$ cat config.mk
export PLATFORM = ihp-sg13g2
export DESIGN_NAME = button_debounce
export DESIGN_NICKNAME = d
export VERILOG_FILES = /design/src/rtl/button_pkg.sv /design/src/rtl/button_sync.sv /design/src/rtl/button_debounce.sv
export SDC_FILE = /design/constraint.sdc
export NUM_CORES = 1
export LEC_CHECK = 0
export BUFFER_PORTS_ARGS = -buffer_cell sg13g2_buf_1
export CAP_MARGIN = 20
export CORE_MARGIN = 25
export CORE_UTILIZATION = 60
export DETAILED_ROUTE_END_ITERATION = 8
export GPL_TIMING_DRIVEN = 0
export PLACE_DENSITY = 0.82
export SETUP_SLACK_MARGIN = 0.15
export SYNTH_ARGS = -nofsm -noshare
export SYNTH_HDL_FRONTEND = slang
export SYNTH_SLANG_ARGS = --single-unit
$ cat constraint.sdc
create_clock -name clk -period 2.2 [get_ports clk]
set_clock_uncertainty 0.1 [all_clocks]
set_input_delay 0.33 -clock clk [delete_from_list [all_inputs] [get_ports clk]]
set_output_delay 0.33 -clock clk [all_outputs]
set_load 0.02 [all_outputs]
$ cat src/rtl/button_pkg.sv
// Shared types and default timing constants for the push-button debouncer.
// Defaults assume a 150 MHz system clock.
package button_pkg;

  localparam int unsigned CLK_FREQ_HZ               = 150_000_000;
  // 10 ms of stable samples before a level change is believed
  localparam int unsigned DEFAULT_DEBOUNCE_CYCLES   = CLK_FREQ_HZ / 100;
  // 1 s of continuous hold before a long press is reported
  localparam int unsigned DEFAULT_LONG_PRESS_CYCLES = CLK_FREQ_HZ;

  typedef enum logic [1:0] {
    RELEASED    = 2'd0,
    DEB_PRESS   = 2'd1,
    PRESSED     = 2'd2,
    DEB_RELEASE = 2'd3
  } button_state_t;

endpackage

$ cat src/rtl/button_sync.sv
// Two-flop synchronizer for a single asynchronous level. The reset value is a
// parameter so the flops come out of reset at the "not pressed" pad level.
module button_sync #(
  parameter bit RESET_VALUE = 1'b0
) (
  input  logic clk,
  input  logic reset,
  input  logic d,
  output logic q
);

  logic meta;

  // Shift the raw level through two flops to settle metastability
  always_ff @(posedge clk or posedge reset) begin
    if (reset) begin
      meta <= RESET_VALUE;
      q    <= RESET_VALUE;
    end else begin
      meta <= d;
      q    <= meta;
    end
  end

endmodule

$ cat src/rtl/button_debounce.sv
// Push-button debouncer: synchronizes the raw pad, requires DEBOUNCE_CYCLES
// stable samples to accept a press or release, and emits one-cycle strobes.
// Optional long-press detection is built only when BUTTON_LONG_PRESS_EN is
// defined; otherwise long_press is tied low.
module button_debounce
  import button_pkg::*;
#(
  parameter int unsigned DEBOUNCE_CYCLES   = DEFAULT_DEBOUNCE_CYCLES,
  parameter int unsigned LONG_PRESS_CYCLES = DEFAULT_LONG_PRESS_CYCLES,
  parameter bit          ACTIVE_LOW        = 1'b1
) (
  input  logic clk,
  input  logic reset,
  input  logic button,
  output logic pressed,
  output logic press_pulse,
  output logic release_pulse,
  output logic long_press
);

  localparam int DB_W = $clog2(DEBOUNCE_CYCLES + 1);
  // The counter stops one short of DEBOUNCE_CYCLES: the sample that would
  // complete the count is the one that commits the new level.
  localparam logic [DB_W-1:0] DB_LAST = DB_W'(DEBOUNCE_CYCLES - 1);

  button_state_t   state;
  logic [DB_W-1:0] db_cnt;
  logic            sync_level;
  logic            s;

  button_sync #(
    .RESET_VALUE (ACTIVE_LOW)
  ) u_sync (
    .clk   (clk),
    .reset (reset),
    .d     (button),
    .q     (sync_level)
  );

  assign s = ACTIVE_LOW ? ~sync_level : sync_level;

  // Debounce FSM with registered level and press/release strobes
  always_ff @(posedge clk or posedge reset) begin
    if (reset) begin
      state         <= RELEASED;
      db_cnt        <= '0;
      pressed       <= 1'b0;
      press_pulse   <= 1'b0;
      release_pulse <= 1'b0;
    end else begin
      press_pulse   <= 1'b0;
      release_pulse <= 1'b0;
      case (state)
        RELEASED: begin
          if (s) begin
            state  <= DEB_PRESS;
            db_cnt <= '0;
          end
        end
        DEB_PRESS: begin
          if (!s) begin
            state  <= RELEASED;
            db_cnt <= '0;
          end else if (db_cnt == DB_LAST) begin
            state       <= PRESSED;
            db_cnt      <= '0;
            pressed     <= 1'b1;
            press_pulse <= 1'b1;
          end else begin
            db_cnt <= db_cnt + DB_W'(1);
          end
        end
        PRESSED: begin
          if (!s) begin
            state  <= DEB_RELEASE;
            db_cnt <= '0;
          end
        end
        DEB_RELEASE: begin
          if (s) begin
            state  <= PRESSED;
            db_cnt <= '0;
          end else if (db_cnt == DB_LAST) begin
            state         <= RELEASED;
            db_cnt        <= '0;
            pressed       <= 1'b0;
            release_pulse <= 1'b1;
          end else begin
            db_cnt <= db_cnt + DB_W'(1);
          end
        end
        default: begin
          state  <= RELEASED;
          db_cnt <= '0;
        end
      endcase
    end
  end

`ifdef BUTTON_LONG_PRESS_EN
  localparam int LP_W = $clog2(64'(LONG_PRESS_CYCLES) + 64'd1);
  localparam logic [LP_W-1:0] LP_MAX = LP_W'(LONG_PRESS_CYCLES);
  localparam logic [LP_W-1:0] LP_PRE = LP_W'(LONG_PRESS_CYCLES - 1);

  logic [LP_W-1:0] lp_cnt;
  logic            in_hold;
  logic            release_accept;

  assign in_hold        = (state == PRESSED) || (state == DEB_RELEASE);
  assign release_accept = (state == DEB_RELEASE) && !s && (db_cnt == DB_LAST);

  // Saturating hold-time counter; a release committed on the limit cycle wins
  always_ff @(posedge clk or posedge reset) begin
    if (reset) begin
      lp_cnt     <= '0;
      long_press <= 1'b0;
    end else begin
      long_press <= 1'b0;
      if (!in_hold) begin
        lp_cnt <= '0;
      end else if (lp_cnt != LP_MAX) begin
        lp_cnt <= lp_cnt + LP_W'(1);
        if ((lp_cnt == LP_PRE) && !release_accept) begin
          long_press <= 1'b1;
        end
      end
    end
  end
`else
  assign long_press = 1'b0;
`endif

endmodule

==> results of run 1 <==
-- cell usage in the layout (no fill, tap or decap) --
cell / n
nand2_1: 16
nand2b_1: 1
or2_1: 4
dfrbpq_1: 28
a21oi_1: 4
nor2_1: 12
nor3_1: 8
nor4_2: 1
inv_1: 7
and3_1: 2
and4_2: 1
xnor2_1: 11
buf_2: 8
nand3_1: 23
buf_1: 20
or4_1: 1
nor4_1: 7
a21o_1: 1
and2_1: 4
a22oi_1: 1
xor2_1: 3
nor2b_1: 2
buf_8: 1
or3_1: 1
tielo: 1
nand4_1: 10
o21ai_1: 5
nand3b_1: 1
nor3_2: 2
-- power groups by stage --
stage	clock network (mW)	registers, mW	logic [mW]
after floorplan	0	0.702	0.0173
after global placement	0	0.703	0.0230
after detailed placement	0	0.703	0.0271
after CTS	0.147	0.687	0.0273
after global routing	0.162	0.686	0.0306
final	0.142	0.688	0.0271
-- final timing paths --
| kind | start | endpoint | slack (ns) | cells after the start |
|---|---|---|---|---|
| setup / recovery | db_cnt[5] | db_cnt[5] | 0.54 | 9 |
| hold / removal | u_sync.meta | u_sync.q | 0.10 | 0 |
| setup reg to reg | db_cnt[5] | db_cnt[5] | 0.54 | 9 |
| hold reg to reg | u_sync.meta | u_sync.q | 0.10 | 0 |
| max in group asynchronous | reset | pressed | 1.13 | 5 |
| min in group asynchronous | reset | state[1] | 0.33 | 3 |
-- area by class of cell --
type / count / area, um^2
clock buffers: 5 / 45.4
plain buffers: 9 / 87.1
fillers: 220 / 1420
repair buffers: 15 / 109
tie cells: 1 / 7.26
flip-flops and latches: 28 / 1370
multi-input cells: 121 / 1210
inverters: 7 / 38.1
-- registers in the layout (all words and copies together), names as in the netlist --
| name | count |
|---|---|
| state | 2 |
| press_pulse | 1 |
| u_sync.meta | 1 |
| db_cnt | 21 |
| u_sync.q | 1 |
| pressed | 1 |
| release_pulse | 1 |
-- kinds of logic (layout without fill, tap and decap cells) --
group | Yosys count | count (layout)
xor+xnor | 14 | 14
flops | 28 | 28
compound gates | 11 | 11
buf+inv | 16 | 36
other cells | 1 | 1
simple gates | 96 | 96
-- routing by layer --
metal   track usage [%]  vias to the layer above  wire length [um]
Metal1                -                      641                 -
Metal2             13.7                      573              2380
Metal3             6.89                       67              1840
Metal4            0.135                        2               385
Metal5                0                        -                15
-- worst reg2reg max path, stage delays in order, from the launching register on --
cell and delay [ns]:
dfrbpq_1 0.21, buf_8 0.08, buf_1 0.14, or4_1 0.26
nor3_1 0.10, nand3_1 0.20, buf_2 0.14, buf_1 0.14
nand3_1 0.08, nand3_1 0.09
-- through the flow --
stage | worst slack [ns] | total power [mW]
after floorplan | 1.00 | 0.719
after global placement | 0.822 | 0.726
after detailed placement | 0.574 | 0.730
after CTS | 0.558 | 0.861
after global routing | 0.442 | 0.879
final | 0.543 | 0.857
==> out/qor.yml, run 1 <==
path_buf_inv: 4
hold_class: "reg -> reg"
ant_nets: 0
synth.most_common_cell: "dfrbpq_1"
fin_crit_sh_pct: 75.3
dr.pass1.iters: 4
run_status: "complete, no violations"
dp_cells: 181
fmax_ghz: 0.603
cts-buffers-inserted: 5
grt.overflow.total: 0
diodes: 0
insertion_delay_ns: 0.21
path_max_fanout: 8
io_pins: 7
whs_ns: 0.104
max_stage_delay_ns: 0.26
path_clk_slew_ns: 0.08
port_buffers: 5
die_x_um: 117
drv_slew: 0
nNetsFinal: 191
drc: 0
crit_path_end_kind: "flip-flop"
crit_family: "simple AND/OR/NAND/NOR gates"
synth_compound_area_share_pct: 3.87
clk_path_buf_depth: 2
fin_crit_ns: 1.66
h-tree-depth: 2
required_ns: 2.19
cts_setup_buffers: 0
rows: 17
synthTopCellsByCount: "28 x dfrbpq_1, 23 x nand3_1, 16 x nand2_1, 12 x nor2_1, 11 x xnor2_1"
fin_util_pct: 67.0
drive_gt1_share_pct: 6.99
fin_cells: 186
grt_pass1_vias: 1214
yosysUniqueCellTypes: 29
yosysTopAreaCell: "dfrbpq_1"
cts_tree: "built"
coreArea_mm2: 0.00429
postSynthAreaPerCell_um2: 16.4
synthMuxAreaShare_pct: 0
die_area_mm2: 0.0138
routedWlPerCell_um: 24.8
crit_top_cell: "nand3_1"
drt-initial-drc-count: 149
synth_comb_area_leader: "simple AND/OR/NAND/NOR gates"
globalplace.congestion: 0.470
syn_to_final_growth_pct: 5.67
synth_xor_area_share_pct: 7.48
ys_top_cells_by_area: "dfrbpq_1 50%, nand3_1 7.7%, xnor2_1 5.9%"
dpl.hpwl_um: 3520
critPathKind: "reg -> reg"
power_frac_seq_pct: 80.3
ys_ff_latch: 28
nWellTaps: 0
combPwrFrac_pct: 3.2
finalWirelength_um: 4620
cts_resized: 0
clock-sinks: 28
vdd_ir_drop_max_v: 0.00134
ys_warn_count: 1
grt_max_degree: 9
p_clk_share_pct: 16.6
drv_fanout: 0
grt_pass1_wl_um: 7780
cp_cell_sequence: "buf_8, buf_1, or4_1, nor3_1, nand3_1, buf_2, buf_1, nand3_1, nand3_1"
arrival_ns: 1.65
tightest_slew_ns: 0.362
ys_seq_area_share_pct: 50.5
fin_area_mm2: 0.00287
p_int_mw: 0.737
power.share.switching_pct: 14.0
synth_area_mm2: 0.00272
setup_violations: 0
track_usage_pct: 4.97
cp-start-kind: "flip-flop"
placed_cell_area_mm2: 0.00283
syn_nets: 169
p_per_area_mw_per_mm2: 298
cts_root_buf: "buf_2"
yosys.area.top_type_share_pct: 50.5
antenna_found_initial: 0
hold_violations: 0
via_per_inst: 6.90
die_h_um: 117
tns_ns: 0
p_sw_mw: 0.120
power.leakage_nw: 97.4
vias: 1283
postSynthCellCount: 166
synth_ff_type: "dfrbpq_1"
slowest_stage: "or4_1"
start_util_pct: 63.4
rsz0062_at_grt: "false"
holdBufCountCts: 0
relSlewSlack_pct: 85.6
synthSimpleGateAreaFrac_pct: 33.3
cap_viol_max_count: 0
(Power assumes the default switching activity.)
==> run 2, diff against run 1 <==
- CORE_UTILIZATION: 60 -> 54
- PLACE_DENSITY: 0.82 -> 0.78
- clock period: 2.2 -> 1.5 ns (I/O delays scaled with it)
==> out/qor.yml, run 2 (synthesis gave the netlist of run 1 again) <==
clock-sinks: 28  # unchanged
layout_commonest_cell: "buf_1"
nFillCells: 213  # -3.2%
relSlewSlack_pct: 89.2  # +3.6 points
whs_ns: 0.0221  # -0.0818 ns
fin_crit_sh_pct: 93.9  # +19 points
power.leakage_nw: 113  # +16%
routedWlPerCell_um: 27.2  # +9.4%
diodes: 0  # unchanged
drt-initial-drc-count: 144  # -3.4%
rrSetupSlack_ns: 0.09  # -0.45 ns
required_ns: 1.49  # -0.70 ns
tns_ns: 0  # unchanged
crit_top_cell: "buf_1"
ant_nets: 0  # unchanged
antenna_found_initial: 0  # unchanged
arrival_ns: 1.39  # -0.26 ns
rsz0062_at_grt: "true"
clk_path_buf_depth: 2  # unchanged
cts-buffers-inserted: 5  # unchanged
start_util_pct: 57.0  # -6.4 points
drv_slew: 0  # unchanged
regArea_mm2: 0.00138  # +0.26%
vdd_ir_drop_max_v: 0.00882  # +560%
cap_viol_max_count: 0  # unchanged
layout_common_cells: "33 x buf_1, 26 x dfrbpq_1, 23 x nand3_1"
fin_crit_ns: 1.41  # -0.248 ns
cts_tree: "built"
timing.rr.end: "state[0]"
power_frac_seq_pct: 74.7  # -5.6 points
dpl.hpwl_um: 3380  # -4.0%
p_int_mw: 1.16  # +57%
finalWirelength_um: 5760  # +25%
hold_class: "in -> reg"
insertion_delay_ns: 0.20  # about the same
hp-start: "button"
post-place-ws_ns: -0.0809  # -0.655 ns
fin_cells: 212  # +14%
p_sw_mw: 0.206  # +72%
grt.overflow.total: 0  # unchanged
p_clk_share_pct: 21.1  # +4.5 points
hold_violations: 0  # unchanged
power.share.switching_pct: 15.1  # +1.2 points
cp-start-kind: "flip-flop"
setup_violations: 0  # unchanged
combPwrFrac_pct: 4.3  # +1.1 points
r2r_start: "state[1]"
rows: 18  # +1
via_per_inst: 6.84  # -0.78%
worstSetupStartpoint: "state[1]"
drv_fanout: 0  # unchanged
tightest_slew_ns: 0.270  # -0.0914 ns
largest_reg_flops: 21  # unchanged
finalPower_mw: 1.36  # +59%
critPathKind: "reg -> reg"
placed_cell_area_mm2: 0.00282  # -0.26%
grt_pass1_wl_um: 8260  # +6.2%
crit_path_end_kind: "flip-flop"
dr.pass1.iters: 4  # unchanged
fin_util_pct: 68.8  # +1.8 points
dp_cells: 180  # -0.55%
max_stage_delay_ns: 0.22  # -0.04 ns
coreArea_mm2: 0.00477  # +11%
path_clk_slew_ns: 0.05  # -0.03 ns
path_buf_inv: 11  # +7
p_per_area_mw_per_mm2: 416  # +39%
grt_pass1_vias: 1352  # +11%
nWellTaps: 0  # unchanged
die_h_um: 121  # +3.1%
top_register: "db_cnt"
drc: 0  # unchanged
path_depth: 13  # +4
reg.largest.list: "db_cnt (21), state (2)"
io_pins: 7  # unchanged
syn_to_final_growth_pct: 20.6
min_to: "u_sync.meta"
h-tree-depth: 2  # unchanged
r2r_cells: 13  # +4
track_usage_pct: 5.14  # +0.17 points
nNetsFinal: 217  # +14%
multi_input_area_mm2: 0.00130  # +7.2%
fmax_ghz: 0.710  # +18%
fin_area_mm2: 0.00328  # +14%
run_status: "complete, no violations"
path_max_fanout: 4  # -4
cts_root_buf: "buf_4"
vias: 1451  # +13%
crit_family: "buffers and inverters"
grt_max_degree: 9  # unchanged
slowest_stage: "dfrbpq_2"
die_area_mm2: 0.0146  # +6.3%
drive_gt1_share_pct: 19.3  # +12 points
globalplace.congestion: 0.473  # +0.57%
whs_path_depth: 2  # +2
port_buffers: 5  # unchanged
cp_cell_sequence: "xor2_1, buf_2, buf_1, buf_1, buf_1, buf_1, buf_1, buf_1, buf_1, buf_1, buf_1, buf_1, and2_1"
post-route-worst-setup-slack_ns: 0.0911  # -0.452 ns
die_x_um: 121  # +3.1%
-- run 2: worst max-delay path by stage --
stage	to	slack [ns]
final	state[0]	0.09
after floorplan	db_cnt[19]	0.30
after detailed placement	db_cnt[9]	-0.08
after global placement	db_cnt[10]	0.06
after CTS	db_cnt[11]	0.15
after global routing	state[0]	0.01
-- run 2: final cells by class --
| cell class | instances | share of cell area [%] |
|---|---|---|
| timing repair buffer | 41 | 12.0 |
| tie | 1 | 0.221 |
| clock buffer | 5 | 2.21 |
| sequential | 28 | 41.9 |
| multi-input combinational | 121 | 39.7 |
| inverter | 7 | 1.16 |
| buffer | 9 | 2.77 |
-- run 2: metal layers --
metal,vias to the layer above,routed length [um],GRT usage [%]
Metal2,644,2930,13.2
Metal1,694,-,-
Metal5,-,0,0
Metal4,0,670,0.361
Metal3,113,2170,7.66
-- run 2: timing repair --
item                                    CTS  global route
resized for setup                         9            21
endpoints found under the setup margin   24            24
pin swaps                                 5            16
hold buffers                              0             0
setup buffers                            16            11
-- run 2: power groups by stage --
| stage | registers (mW) | clock network, mW | logic, mW |
|---|---|---|---|
| detailed placement | 1.03 | 0 | 0.0382 |
| global route | 1.02 | 0.315 | 0.0626 |
| CTS | 1.02 | 0.285 | 0.0458 |
| floorplan | 1.03 | 0 | 0.0254 |
| finish | 1.02 | 0.287 | 0.0579 |
| global placement | 1.03 | 0 | 0.0335 |
==> run 3, diff against run 2 <==
- SETUP_SLACK_MARGIN: 0.15 -> 0.4
- SLEW_MARGIN: not set -> 30
==> out/qor.yml, run 3 (synthesis gave the netlist of run 1 again) <==
cap_viol_max_count: 0  # unchanged
finalWirelength_um: 7300  # +27%
multi_input_area_mm2: 0.00136  # +4.7%
globalplace.congestion: 0.457  # -3.3%
top_register: "db_cnt"
die_x_um: 121  # unchanged
fmax_ghz: 0.716  # +0.90%
whs_ns: 0.0220  # -0.000114 ns
cts_root_buf: "buf_4"
layout_common_cells: "54 x buf_1, 23 x nand3_1, 16 x dfrbpq_2"
io_pins: 7  # unchanged
path_max_fanout: 5  # +1
busiest_layer: "Metal2"
dpl.hpwl_um: 3620  # +7.4%
die_h_um: 121  # unchanged
port_buffers: 5  # unchanged
p_sw_mw: 0.218  # +5.6%
start_util_pct: 57.0  # unchanged
grt_pass1_wl_um: 9110  # +10%
fin_crit_sh_pct: 93.1  # -0.84 points
fin_crit_ns: 1.40  # -0.0126 ns
largest_reg_flops: 21  # unchanged
nWellTaps: 0  # unchanged
antenna_found_initial: 0  # unchanged
power.leakage_nw: 96.6  # -14%
drc: 0  # unchanged
fin_util_pct: 80.1  # +11 points
coreArea_mm2: 0.00477  # unchanged
track_usage_pct: 5.76  # +0.62 points
grt_use_metal2_pct: 16.0  # +2.8 points
power_frac_seq_pct: 72.0  # -2.7 points
dr.pass1.iters: 4  # unchanged
grt.overflow.total: 0  # unchanged
crit_path_end_kind: "flip-flop"
vias: 1662  # +15%
grt_max_degree: 9  # unchanged
rrSetupSlack_ns: 0.10  # about the same
hold_class: "in -> reg"
h-tree-depth: 2  # unchanged
nFillCells: 147  # -31%
syn_to_final_growth_pct: 40.5
path_clk_slew_ns: 0.05  # about the same
holdBufCountCts: 0  # unchanged
drive_gt1_share_pct: 30.9  # +12 points
power.share.switching_pct: 15.4  # +0.26 points
p_clk_share_pct: 22.1  # +1.0 points
p_per_area_mw_per_mm2: 370  # -11%
p_int_mw: 1.20  # +3.4%
nNetsFinal: 245  # +13%
diodes: 0  # unchanged
rows: 18  # unchanged
clock-sinks: 28  # unchanged
via_per_inst: 6.84  # about the same
drt-initial-drc-count: 188  # +31%
cts-buffers-inserted: 5  # unchanged
regArea_mm2: 0.00140  # +1.8%
ant_nets: 0  # unchanged
rsz0062_at_grt: "true"
routedWlPerCell_um: 30.1  # +11%
arrival_ns: 1.37  # -0.02 ns
setup_violations: 0  # unchanged
insertion_delay_ns: 0.20  # about the same
run_status: "complete, no violations"
grt_pass1_vias: 1441  # +6.6%
layout_commonest_cell: "buf_1"
grt_use_metal3_pct: 7.41  # -0.25 points
tightest_slew_ns: 0.253  # -0.0172 ns
die_area_mm2: 0.0146  # unchanged
vdd_ir_drop_max_v: 0.00446  # -49%
cp-start-kind: "flip-flop"
hold_violations: 0  # unchanged
cts_tree: "built"
grt.metal4_usage_pct: 0.756  # +0.39 points
required_ns: 1.48  # about the same
critPathKind: "reg -> reg"
drv_slew: 0  # unchanged
clk_path_buf_depth: 2  # unchanged
reg.largest.list: "db_cnt (21), state (2)"
relSlewSlack_pct: 89.9  # +0.69 points
combPwrFrac_pct: 5.9  # +1.6 points
drv_fanout: 0  # unchanged
tns_ns: 0  # unchanged
run 3: path summary, 6_finish.rpt:
check | startpoint | to | depth (start not counted)
hold reg to reg | u_sync.meta | u_sync.q | 0
setup reg to reg | db_cnt[5] | pressed | 8
hold / removal | button | u_sync.meta | 2
setup / recovery | db_cnt[5] | pressed | 8
min in group asynchronous | reset | u_sync.q | 3
max in group asynchronous | reset | press_pulse | 4
run 3: final cells by class:
type / count / share of cell area, %
Sequential cell: 28 / 36.7
Multi-Input combinational cell: 121 / 35.7
Timing Repair Buffer: 69 / 19.3
Buffer: 9 / 4.70
Clock buffer: 8 / 2.47
Inverter: 7 / 0.998
Tie cell: 1 / 0.190
run 3: critical path, cell delays in order (launching register included):
cell and delay (ns):
dfrbpq_2 0.20, buf_8 0.08, buf_16 0.07, or4_1 0.24
nor3_2 0.08, nand4_1 0.13, buf_4 0.13, nor3_2 0.13
nand3b_1 0.11
run 3: per-layer routing:
| metal | up-vias | wire length [um] |
|---|---|---|
| Metal5 | - | 25 |
| Metal4 | 6 | 1030 |
| Metal3 | 136 | 2600 |
| Metal2 | 763 | 3650 |
| Metal1 | 757 | - |
run 3: power by group through the flow:
stage	Combinational [mW]	Clock [mW]	Sequential, mW
floorplan	0.0263	0	1.03
CTS	0.0558	0.311	1.02
finish	0.0828	0.312	1.02
detailed placement	0.0397	0	1.03
global placement	0.0344	0	1.03
global route	0.0875	0.344	1.02
run 3: what timing repair did:
action	CTS	global route
resized for setup	49	20
setup endpoints to repair	26	25
setup buffers	30	25
pin swaps	26	31
run 3: metrics by stage:
stage	power [mW]	cells	setup WS [ns]	cell area, um^2
after detailed placement	1.07	180	-0.0238	2900
after floorplan	1.06	166	0.344	2800
after CTS	1.38	218	0.178	3460
after global placement	1.07	171	0.223	2840
final	1.41	243	0.104	3820
after global routing	1.45	243	0.0533	3820
